File: src/rtl/mem_copy_engine.sv
// -----------------------------------------------------------------------------
// mem_copy_engine
//
// Byte-wise block copy engine that masters a single-port data RAM. After a
// Start command it alternates one read cycle and one write cycle per byte,
// walking source and destination upward in address order. Both pointers wrap
// modulo 2^ADDR_W.
//
// Ports
//   CLK         system clock, rising edge
//   Reset       asynchronous, active-high reset
//   Start       command strobe, accepted only while idle
//   SrcAddr     first source byte address
//   DstAddr     first destination byte address
//   Len         byte count (0 completes at once; values above 2^ADDR_W saturate)
//   Busy        copy in progress (RD/WR states)
//   Done        one-cycle completion pulse
//   BytesLeft   bytes still to be written (0 when not busy)
//   MemRead     RAM read enable
//   MemWrite    RAM write enable
//   DataSrcA    read address during a read, write data during a write
//   DataSrcB    write address during a write
//   DataMemOut  combinational RAM read data
//
// DATA_W must equal ADDR_W: DataSrcA carries both a read address and a data
// byte, depending on the cycle.
// -----------------------------------------------------------------------------
module mem_copy_engine #(
    parameter int ADDR_W = 8,
    parameter int DATA_W = 8,
    parameter int LEN_W  = ADDR_W + 1
) (
    input  logic              CLK,
    input  logic              Reset,
    input  logic              Start,
    input  logic [ADDR_W-1:0] SrcAddr,
    input  logic [ADDR_W-1:0] DstAddr,
    input  logic [LEN_W-1:0]  Len,
    output logic              Busy,
    output logic              Done,
    output logic [LEN_W-1:0]  BytesLeft,
    output logic              MemRead,
    output logic              MemWrite,
    output logic [DATA_W-1:0] DataSrcA,
    output logic [ADDR_W-1:0] DataSrcB,
    input  logic [DATA_W-1:0] DataMemOut
);

    typedef enum logic [1:0] {
        S_IDLE = 2'd0,
        S_RD   = 2'd1,
        S_WR   = 2'd2,
        S_DONE = 2'd3
    } state_t;

    localparam logic [LEN_W-1:0] MAX_LEN = LEN_W'(1) << ADDR_W;

    state_t            r_state;
    state_t            w_next;
    logic [ADDR_W-1:0] r_src;
    logic [ADDR_W-1:0] r_dst;
    logic [DATA_W-1:0] r_buf;
    logic [LEN_W-1:0]  r_count;

    logic              w_accept;
    logic              w_len_zero;
    logic [LEN_W-1:0]  w_len_sat;

    assign w_accept   = (r_state == S_IDLE) && Start;
    assign w_len_zero = (Len == '0);
    // A copy can never usefully exceed the whole address space.
    assign w_len_sat  = (Len > MAX_LEN) ? MAX_LEN : Len;

    // ------------------------------------------------------------------
    // State register
    // ------------------------------------------------------------------
    always_ff @(posedge CLK or posedge Reset) begin
        if (Reset) begin
            r_state <= S_IDLE;
        end else begin
            r_state <= w_next;
        end
    end

    // ------------------------------------------------------------------
    // Next-state logic
    // ------------------------------------------------------------------
    always_comb begin
        w_next = r_state;
        unique case (r_state)
            S_IDLE: begin
                if (Start) begin
                    w_next = w_len_zero ? S_DONE : S_RD;
                end
            end
            S_RD:   w_next = S_WR;
            // Last byte is the one written while count is still 1.
            S_WR:   w_next = (r_count == LEN_W'(1)) ? S_DONE : S_RD;
            S_DONE: w_next = S_IDLE;
            default: w_next = S_IDLE;
        endcase
    end

    // ------------------------------------------------------------------
    // Moore output decode (state and pointer registers only)
    // ------------------------------------------------------------------
    always_comb begin
        Busy      = 1'b0;
        Done      = 1'b0;
        BytesLeft = '0;
        MemRead   = 1'b0;
        MemWrite  = 1'b0;
        DataSrcA  = '0;
        DataSrcB  = '0;
        unique case (r_state)
            S_RD: begin
                Busy      = 1'b1;
                BytesLeft = r_count;
                MemRead   = 1'b1;
                DataSrcA  = r_src;
            end
            S_WR: begin
                Busy      = 1'b1;
                BytesLeft = r_count;
                MemWrite  = 1'b1;
                DataSrcA  = r_buf;
                DataSrcB  = r_dst;
            end
            S_DONE: begin
                Done = 1'b1;
            end
            default: ;
        endcase
    end

    // ------------------------------------------------------------------
    // Datapath: pointers, byte counter and the single-byte holding buffer
    // ------------------------------------------------------------------
    always_ff @(posedge CLK or posedge Reset) begin
        if (Reset) begin
            r_src   <= '0;
            r_dst   <= '0;
            r_buf   <= '0;
            r_count <= '0;
        end else begin
            if (w_accept && !w_len_zero) begin
                r_src   <= SrcAddr;
                r_dst   <= DstAddr;
                r_count <= w_len_sat;
            end
            if (r_state == S_RD) begin
                r_buf <= DataMemOut;
            end
            if (r_state == S_WR) begin
                // Natural ADDR_W-bit overflow gives the wrap from top to 0.
                r_src   <= r_src + ADDR_W'(1);
                r_dst   <= r_dst + ADDR_W'(1);
                r_count <= r_count - LEN_W'(1);
            end
        end
    end

endmodule

File: config.mk
export PLATFORM = asap7
export DESIGN_NAME = mem_copy_engine
export DESIGN_NICKNAME = d
export VERILOG_FILES = /design/src/rtl/mem_copy_engine.sv
export SDC_FILE = /design/constraint.sdc
export NUM_CORES = 1
export LEC_CHECK = 0
export ABC_AREA = 0
export BUFFER_PORTS_ARGS = -buffer_cell BUFx3_ASAP7_75t_R
export CAP_MARGIN = 5
export CORE_UTILIZATION = 53
export CORNER = TC
export CTS_CLUSTER_SIZE = 14
export DETAILED_ROUTE_END_ITERATION = 8
export PLACE_DENSITY = 0.88
export SKIP_LAST_GASP = 1
export SYNTH_ARGS = -nofsm -noshare
export SYNTH_HDL_FRONTEND = slang
export SYNTH_SLANG_ARGS = --single-unit
File: constraint.sdc
# times in ps, capacitances in fF
create_clock -name CLK -period 570 [get_ports CLK]
set_input_delay 142.5 -clock CLK [delete_from_list [all_inputs] [get_ports CLK]]
set_output_delay 142.5 -clock CLK [all_outputs]
set_load 1 [all_outputs]
; Yosys cells after proc, flatten, opt, wreduce, memory -nomap -nowiden
; Cells that the tools add are included.
[totals]
ff_bits = 35
in_bits = 36
out_inout_bits = 29
wordCells = 39
[op_classes]
add_sub_neg = 3
n_lt_le_gt_ge = 1
eq_ne = 5
muxes = 18
reduce_logical = 7
[op_table]
columns = cell, n
row1 = 8-bit two-way mux, 5
row2 = 9-bit two-way mux, 4
row3 = 8-bit by 1-bit adder with 8-bit output (second input constant), 2
row4 = 8-bit case mux with 2 select lines, 1
row5 = 9-bit by 1-bit == test with 1-bit output (second input constant), 1
row6 = 9-bit greater-than comparator (second input constant), 1
row7 = 9-bit zero test, 1
row8 = 9-bit by 1-bit subtractor with 9-bit output (second input constant), 1
row9 = 2-bit case mux with 4 select lines, 1
row10 = 2-bit two-way mux, 3
row11 = 2-bit == test (second input constant), 2
row12 = 1-bit two-way mux, 4
row13 = 2-bit by 1-bit == test with 1-bit output (second input constant), 1
row14 = 1-bit logical AND, 2
row15 = 2-bit zero test, 1
row16 = 2-bit inequality test (second input constant), 1
row17 = 2-bit nonzero test, 1
row18 = 2-bit OR reduction, 1
row19 = 1-bit zero test, 1

; Logic depth before layout (Yosys ltp)
; Gate-level depths: netlist of the first run.
[logic_depth]
word_depth = 5
ltp_mapped = 6
depth_no_buf = 5

; Worst setup path before layout of the first run
; OpenSTA, ideal clock, no wires.
[synth_path]
path_type = register to output
start = register r_state[1]
end = output BytesLeft[0]
t_arrival_ps = 209.6
t_required_ps = 427.5
slack_ps = 217.9
stages_incl_launch_ff = 6
n_path_buf = 2
cell_sequence = DFFASRHQNx1 BUFx2 NAND2x1 AND2x2 BUFx3 NOR2x1
[synth_via]
elab_chain_len = 3
elab_cells_between_ends = 4
cone_classes = 2 x eq/ne / 1 x mux / 1 x reduce/logical
[synth_rtl]
columns = element, line
row1 = "start, declared", 58  ; state_t r_state;
row2 = "start signal, assigned", 81  ; r_state <= w_next;
row3 = 2-bit by 1-bit == test with 1-bit output / 2-bit == test (equally long branches), 115  ; unique case (r_state)
row4 = 2-bit OR reduction (no line) (*), -
row5 = 9-bit two-way mux (*), 115
row6 = "end, declared", 41  ; output logic [LEN_W-1:0] BytesLeft,
; Mark *: on every way between the ends. The rest lies on a longest branch, timed or not.

; Worst setup path after layout of the first run
[layout_path]
start = register r_state[0]
end = output DataSrcA[1]
[layout_via]
elab_chain_len = 2
elab_cells_between_ends = 3
cone_classes = 2 x eq/ne / 1 x mux
[layout_rtl]
columns = element, line
row1 = 2-bit == test / 2-bit by 1-bit == test with 1-bit output (equally long branches), 115
row2 = 8-bit case mux with 2 select lines (*), 115
row3 = "end, declared", 44  ; output logic [DATA_W-1:0] DataSrcA,
; Marked as above.

==> results of run 1 <==
## how the worst max path moves through the flow
stage / endpoint / slack, ps / cells after the start
floorplan: BytesLeft[0] / 218 / 5
global placement: DataSrcA[5] / 119 / 5
detailed placement: DataSrcA[1] / 116 / 5
CTS: DataSrcA[1] / 50 / 5
global route: DataSrcA[1] / 30 / 5
finish: DataSrcA[1] / 43 / 5
## state kept, by name, summed over array words and instances (netlist names)
signal	cells
r_buf	8
r_count	9
r_dst	8
r_src	8
r_state	2
## kinds of logic after synthesis
kind of cell / share of synthesized area (%)
AND/OR/NAND/NOR: 23.32
AO/OA/AOI/OAI: 27.93
buffers and inverters: 8.046
flip-flops: 39.16
XOR/XNOR: 1.420
other: 0.1291
## layer usage
layer,up-vias,track usage [%]
M7,-,0
M6,0,0
M5,0,3.770
M4,43,3.533
M3,235,18.04
M2,1467,20.31
M1,1065,-
## metrics by stage
step	worst slack, ps	instance area (µm²)	instances
after floorplan	217.9	35.37	285
after global placement	118.8	41.92	397
after detailed placement	115.7	41.92	397
after CTS	50.47	42.70	405
after global routing	29.69	42.70	405
final	43.12	42.70	405
## layout make-up
type,count,area (µm²)
Tie cell,35,1.531
Fill cell,339,19.45
Clock buffer,8,0.7873
Sequential cell,35,13.27
Multi-Input combinational cell,164,17.85
Inverter,37,1.633
Timing Repair Buffer,68,5.949
Tap cell,58,1.691
## cell usage after synthesis (all sizes together), types with 5 or more instances
master	count	area, µm²
INV	37	1.633
DFFASRHQN	35	13.27
NOR2	17	1.487
AND3	15	1.312
BUF	14	1.094
NAND2	14	1.283
AND2	13	1.137
AO32	12	1.414
OA21	12	1.225
AO21	11	0.9769
OAI22	9	1.312
OR3	9	0.8019
OA211	6	0.6998
OAI21	5	0.5832
## critical path, cell delays in order (launching register included)
cell and delay (ps):
DFFASRHQNx1 129, INVx1 66, NAND2x1 34, BUFx3 53, OAI22x1 21, BUFx3 22
## where the power goes
group	switching [µW]	internal [µW]	total (µW)	leakage (µW)
sequential	0.801	49.7	50.5	0.00582
combinational	6.68	7.78	14.5	0.0316
clock	23.6	22.3	45.9	0.000887
==> flow_metrics.py, run 1 <==
metrics = {
    "outcome": {
        "status": "completed",
    },
    "drt": {
        "viasPerCell": 6.938,
        "dr.pass1.iters": 4,
        "drt.antenna.violating_nets": 0,
        "drt-total-wl_um": 745,
        "highest-signal-layer": "M5",
        "drtIter0Drc": 49,
        "m3_length_um": 357,
        "drc_errors": 0,
        "wl_per_cell_um": 1.840,
        "wl_m4_um": 107,
        "m2_length_um": 238,
        "vias": 2810,
    },
    "clock_tree": {
        "clk_latency_ps": 53,
        "cts_hold_buf": 0,
        "clock_path_buffers": 2,
        "post_cts_resized": 0,
        "clock_sinks": 35,
        "numCtsBuffers": 5,
        "path_clk_slew_ps": 34,
        "cts_tree": "built",
        "htreeDepth": 2,
        "root_buffer": "BUFx2",
        "cts_setup_buffers": 0,
    },
    "worst_hold_path": {
        "hp-start": "r_count[3]",
        "whs_path_depth": 1,
        "min_to": "r_count[3]",
        "hp-class": "flip-flop to flip-flop",
    },
    "cells_and_area": {
        "mostFrequentLayoutCell": "BUFx3",
        "antenna_cells": 0,
        "utilization_pct": 68.71,
        "most-common-layout-cells": "68 x BUFx3, 36 x INVx1, 35 x DFFASRHQNx1, 35 x TIEHIx1, 17 x NOR2x1",
        "synthToLayoutAreaGrowth_pct": 26.03,
        "drive_above_1_share_pct": 36.02,
        "layout.nets": 382,
    },
    "placed_design": {
        "gp_congestion": 0.5551,
        "portBuffers": 64,
        "place_hpwl_um": 559.9,
    },
    "floorplan": {
        "initial_core_util_pct": 54.52,
        "die_w_um": 9.995,
        "die_y_um": 9.995,
        "num_rows": 29,
        "ios": 65,
        "die-area_um2": 99.90,
        "core-area_um2": 62.15,
    },
    "synthesis": {
        "async_flop_share_pct": 100.0,
        "netlist_instances": 251,
        "synth_cell_types": 38,
        "ys_seq_elements": 35,
        "postSynthAreaPerCell_um2": 0.1350,
        "ys.flop_type": "DFFASRHQNx1",
        "synth_warnings": 1,
        "synthesis.area_um2": 33.88,
        "synth_seq_area_share_pct": 39.16,
    },
    "critical_path": {
        "rrSetupSlack_ps": 218,
        "worstPathArrival_ps": 384,
        "critical_path.startpoint": "r_state[0]",
        "path_class": "flip-flop to output port",
        "rr_worst_depth": 5,
        "endpoint_kind": "output port",
        "cp-start-kind": "flip-flop",
        "crit_path_max_fanout": 25,
        "r2r-end": "r_count[7]",
        "required_ps": 428,
        "worstReg2RegStart": "r_state[0]",
    },
    "sta": {
        "max-slew-margin-rel_pct": 51.47,
        "hold_viol": 0,
        "fin_crit_sh_pct": 92.44,
        "tightest_slew_ps": 155.3,
        "final.setup.tns_ps": 0,
        "whs_ps": 65.35,
        "fin_crit_ps": 526.9,
        "setup_viol": 0,
        "fmax_mhz": 1898,
        "rsz0062_at_grt": "false",
        "slew_viol_final": 0,
        "finalClockSkew_ps": 5.796,
    },
    "power": {
        "power_uw": 110.9,
        "ir_drop_v": 0.0008045,
        "power.density_nw_per_um2": 2596,
        "p_leak_uw": 0.03831,
    },
    "global_routing": {
        "grt_max_degree": 36,
        "grt-ovfl-total": 0,
        "grt_first_pass_wirelength_um": 1186,
        "track_usage_pct": 9.325,
        "grt_pass1_vias": 2573,
    },
    "flow_run": {
        "drv_cap": 0,
    },
}
Note: power is estimated with default switching activity, not from simulation.
==> run 2, diff against run 1 <==
Settings changed: GPL_ROUTABILITY_DRIVEN set to 0.
Clock period 570 ps to 621 ps, I/O delays scaled along.
==> flow_metrics.py, run 2 (synthesis gave the netlist of run 1 again) <==
metrics = {
    "outcome": {
        "status": "completed",
    },
    "global_routing": {
        "grt_pass1_vias": 2693,
        "grt_max_degree": 36,
        "grt_first_pass_wirelength_um": 1216,
        "track_usage_pct": 9.527,
        "use_m3_pct": 17.98,
        "grt_use_m4_pct": 2.917,
        "use_m2_pct": 21.09,
        "grt-ovfl-total": 0,
        "top_usage_layer": "M2",
    },
    "sta": {
        "fin_crit_ps": 559.3,
        "setup_viol": 0,
        "fmax_mhz": 1788,
        "layout_setup_ws_ps": 61.73,
        "rsz0062_at_grt": "false",
        "max-slew-margin-rel_pct": 51.63,
        "whs_ps": 64.31,
        "slew_viol_final": 0,
        "finalClockSkew_ps": 6.308,
        "hold_viol": 0,
        "fin_crit_sh_pct": 90.06,
        "final.setup.tns_ps": 0,
        "tightest_slew_ps": 154.8,
    },
    "placed_design": {
        "portBuffers": 64,
        "postPlaceCellArea_um2": 41.83,
        "place_hpwl_um": 567.1,
        "post-place-ws_ps": 133.6,
    },
    "critical_path": {
        "worstReg2RegStart": "r_state[0]",
        "required_ps": 466,
        "path_class": "flip-flop to output port",
        "rr_worst_depth": 4,
        "worstPathArrival_ps": 404,
        "r2r-end": "r_dst[3]",
        "crit_end": "MemWrite",
        "cp-start-kind": "flip-flop",
        "crit_path_max_fanout": 26,
        "endpoint_kind": "output port",
        "critical_path.startpoint": "r_state[0]",
        "rrSetupSlack_ps": 220,
    },
    "power": {
        "ir_drop_v": 0.0007048,
        "p_leak_uw": 0.03807,
        "power.density_nw_per_um2": 2374,
        "power_uw": 101.1,
    },
    "clock_tree": {
        "cts_setup_buffers": 0,
        "clock_path_buffers": 2,
        "path_clk_slew_ps": 38,
        "clk_latency_ps": 55,
        "htreeDepth": 2,
        "post_cts_resized": 0,
        "numCtsBuffers": 5,
        "cts_hold_buf": 0,
        "cts_tree": "built",
        "root_buffer": "BUFx2",
        "clock_sinks": 35,
    },
    "floorplan": {
        "die_y_um": 9.995,
        "die_w_um": 9.995,
        "initial_core_util_pct": 54.52,
        "die-area_um2": 99.90,
        "num_rows": 29,
        "ios": 65,
        "core-area_um2": 62.15,
    },
    "cells_and_area": {
        "design_area_um2": 42.57,
        "mostFrequentLayoutCell": "BUFx3",
        "top_register": "r_count",
        "largest_register_ffs": 9,
        "layout.nets": 381,
        "synthToLayoutAreaGrowth_pct": 25.65,
        "n_fill_cell": 322,
        "antenna_cells": 0,
        "drive_above_1_share_pct": 35.84,
        "most-common-layout-cells": "67 x BUFx3, 36 x INVx1, 35 x DFFASRHQNx1, 35 x TIEHIx1, 17 x NOR2x1",
    },
    "flow_run": {
        "drv_cap": 0,
    },
    "drt": {
        "vias": 2859,
        "drc_errors": 0,
        "wl_per_cell_um": 1.916,
        "viasPerCell": 7.077,
        "dr.pass1.iters": 4,
        "drtIter0Drc": 53,
        "drt-total-wl_um": 774,
        "drt.antenna.violating_nets": 0,
    },
    "worst_hold_path": {
        "hp-class": "flip-flop to flip-flop",
    },
}
## run 2: changes by cell type in the layout (fill, tap and decap cells not counted)
cell | before | now
INVx5 | 0 | 1
BUFx2 | 6 | 5
INVx3 | 0 | 1
BUFx8 | 2 | 0
BUFx10 | 0 | 1
BUFx3 | 68 | 67
## run 2: routing by layer
metal  wire [µm]  vias up
M4            96       54
M3           369      238
M7             0        -
M6             0        0
M1             -     1063
M2           257     1504
M5            50        0
## run 2: layout make-up
class | count | area [µm²] | area share (%)
Tie cell | 35 | 1.531 | 3.596
Clock inverter | 2 | 0.1750 | 0.4110
Sequential cell | 35 | 13.27 | 31.16
Timing Repair Buffer | 67 | 5.861 | 13.77
Clock buffer | 6 | 0.5686 | 1.336
Tap cell | 58 | 1.691 | 3.973
Multi-Input combinational cell | 164 | 17.85 | 41.92
Inverter | 37 | 1.633 | 3.836
## run 2: worst min-delay path by stage
stage	startpoint	endpoint	slack (ps)	depth (start not counted)
2_1_floorplan	r_count[3]	r_count[3]	63	1
3_3_place_gp	r_count[3]	r_count[3]	65	1
3_5_place_dp	r_count[3]	r_count[3]	66	1
4_1_cts	r_count[3]	r_count[3]	63	1
5_1_grt	r_count[3]	r_count[3]	66	1
6_report	r_count[3]	r_count[3]	64	1
## run 2: power by group
| part | switching [µW] | internal [µW] | total, µW |
|---|---|---|---|
| combinational | 6.24 | 7.14 | 13.4 |
| clock | 24.8 | 16.6 | 41.4 |
| sequential | 0.747 | 45.5 | 46.2 |
| total | 31.8 | 69.2 | 101 |
## run 2: critical path, stage by stage (launching register included)
cell	delay, ps
DFFASRHQNx1	125
NAND2x2	102
INVx1	77
BUFx3	40
## run 2: stage by stage
stage / cells / util (%)
after global routing: 404 / 68.50
after floorplan: 285 / -
final: 404 / 68.50
after global placement: 396 / 67.30
after detailed placement: 396 / 67.30
after CTS: 404 / 68.50
==> run 3, diff against run 2 <==
Settings changed: PLACE_DENSITY 0.88 to 0.83.
==> flow_metrics.py, run 3 (synthesis gave the netlist of run 1 again) <==
metrics = {
    "sta": {
        "final.setup.tns_ps": 0,
        "tightest_slew_ps": 133.2,
        "rsz0062_at_grt": "false",
        "fin_crit_sh_pct": 92.43,
        "slew_viol_final": 0,
        "fin_crit_ps": 574.0,
        "max-slew-margin-rel_pct": 58.39,
        "finalClockSkew_ps": 4.791,
        "hold_viol": 0,
        "setup_viol": 0,
        "fmax_mhz": 1742,
    },
    "drt": {
        "drt.antenna.violating_nets": 0,
        "drtIter0Drc": 89,
        "vias": 2882,
        "wl_per_cell_um": 1.889,
        "viasPerCell": 7.116,
        "dr.pass1.iters": 4,
        "drt-total-wl_um": 765,
        "drc_errors": 0,
    },
    "global_routing": {
        "grt_first_pass_wirelength_um": 1242,
        "track_usage_pct": 9.527,
        "grt-ovfl-total": 0,
        "grt_pass1_vias": 2722,
        "grt_max_degree": 36,
    },
    "cells_and_area": {
        "layout.nets": 382,
        "fin_cells": 405,
        "largest_register_ffs": 9,
        "synthToLayoutAreaGrowth_pct": 26.12,
        "most-common-layout-cells": "68 x BUFx3, 36 x INVx1, 35 x DFFASRHQNx1, 35 x TIEHIx1, 17 x NOR2x1",
        "utilization_pct": 68.75,
        "mostFrequentLayoutCell": "BUFx3",
        "top_register": "r_count",
        "design_area_um2": 42.73,
        "antenna_cells": 0,
        "drive_above_1_share_pct": 36.02,
    },
    "critical_path": {
        "crit_family": "buffers and inverters",
        "path_class": "flip-flop to output port",
        "slowest_delay_ps": 82,
        "worstReg2RegStart": "r_state[1]",
        "crit_path_max_fanout": 26,
        "critical_path.startpoint": "r_state[1]",
        "worstPathArrival_ps": 419,
        "crit_buf_inv": 4,
        "cp-start-kind": "flip-flop",
        "rr_worst_depth": 6,
        "r2r-end": "r_dst[3]",
        "rrSetupSlack_ps": 209,
        "required_ps": 466,
        "cpMaxStageDelayCell": "NAND2x2",
        "endpoint_kind": "output port",
        "path_cells": "BUFx3, INVx1, NAND2x2, INVx1, BUFx3",
    },
    "power": {
        "ir_drop_v": 0.0009806,
        "pwr-share-seq_pct": 44.5,
        "power.density_nw_per_um2": 2433,
        "pwr-share-comb_pct": 12.9,
        "power.switching_uw": 30.32,
        "p_leak_uw": 0.03839,
        "p_clk_share_pct": 42.6,
        "internal_power_uw": 73.63,
        "p_sw_share_pct": 29.15,
    },
    "worst_hold_path": {
        "hp-start": "r_count[3]",
        "hp-class": "flip-flop to flip-flop",
        "min_to": "r_count[3]",
        "whs_path_depth": 1,
    },
    "floorplan": {
        "ios": 65,
        "num_rows": 29,
        "die_w_um": 9.995,
        "core-area_um2": 62.15,
        "initial_core_util_pct": 54.52,
        "die_y_um": 9.995,
        "die-area_um2": 99.90,
    },
    "clock_tree": {
        "path_clk_slew_ps": 35,
        "clk_latency_ps": 52,
        "cts_hold_buf": 0,
        "numCtsBuffers": 5,
        "clock_path_buffers": 2,
        "post_cts_resized": 0,
        "htreeDepth": 2,
        "clock_sinks": 35,
        "root_buffer": "BUFx2",
        "cts_tree": "built",
        "cts_setup_buffers": 0,
    },
    "flow_run": {
        "drv_cap": 0,
    },
    "placed_design": {
        "portBuffers": 64,
        "postPlaceCellArea_um2": 41.92,
        "dp.cells": 397,
        "place_hpwl_um": 563,
    },
    "outcome": {
        "status": "completed",
    },
}
==> run 3: metrics by stage <==
stage          setup slack (ps)  total power, µW  hold WS, ps
2_1_floorplan             256.2            53.61        62.60
3_3_place_gp              130.9            61.03        65.48
3_5_place_dp              123.2            61.07        65.93
4_1_cts                   59.87            104.1        63.94
5_1_grt                   29.98            106.8        67.40
6_report                  47.00            104.0        64.91
==> run 3: layout make-up <==
cell class                      count  area (µm²)
Multi-Input combinational cell    164       17.85
Tap cell                           58       1.691
Sequential cell                    35       13.27
Tie cell                           35       1.531
Clock buffer                        7      0.7436
Timing Repair Buffer               68       5.949
Inverter                           37       1.633
Fill cell                         320       19.42
Clock inverter                      1     0.07290
==> run 3: power groups by stage <==
stage	logic, µW	clock network (µW)	registers, µW
2_1_floorplan	5.88	0	47.7
3_3_place_gp	13.2	0	47.8
6_report	13.4	44.3	46.3
4_1_cts	13.3	44.5	46.3
5_1_grt	14.0	46.5	46.3
3_5_place_dp	13.3	0	47.8
==> run 3: worst max-delay path by stage <==
stage,endpoint,cells after the start,slack [ps]
5_1_grt,MemWrite,5,30
6_report,MemWrite,5,47
2_1_floorplan,BytesLeft[0],5,256
3_5_place_dp,MemWrite,5,123
4_1_cts,MemWrite,5,60
3_3_place_gp,MemWrite,5,131
==> run 3: metal layers <==
| layer | track usage (%) | vias up | wire length, µm |
|---|---|---|---|
| M1 | - | 1065 | - |
| M2 | 21.81 | 1531 | 252 |
| M3 | 18.57 | 248 | 366 |
| M4 | 3.081 | 38 | 115 |
| M5 | 2.999 | 0 | 31 |
| M6 | 0 | 0 | 0 |
| M7 | 0 | - | 0 |
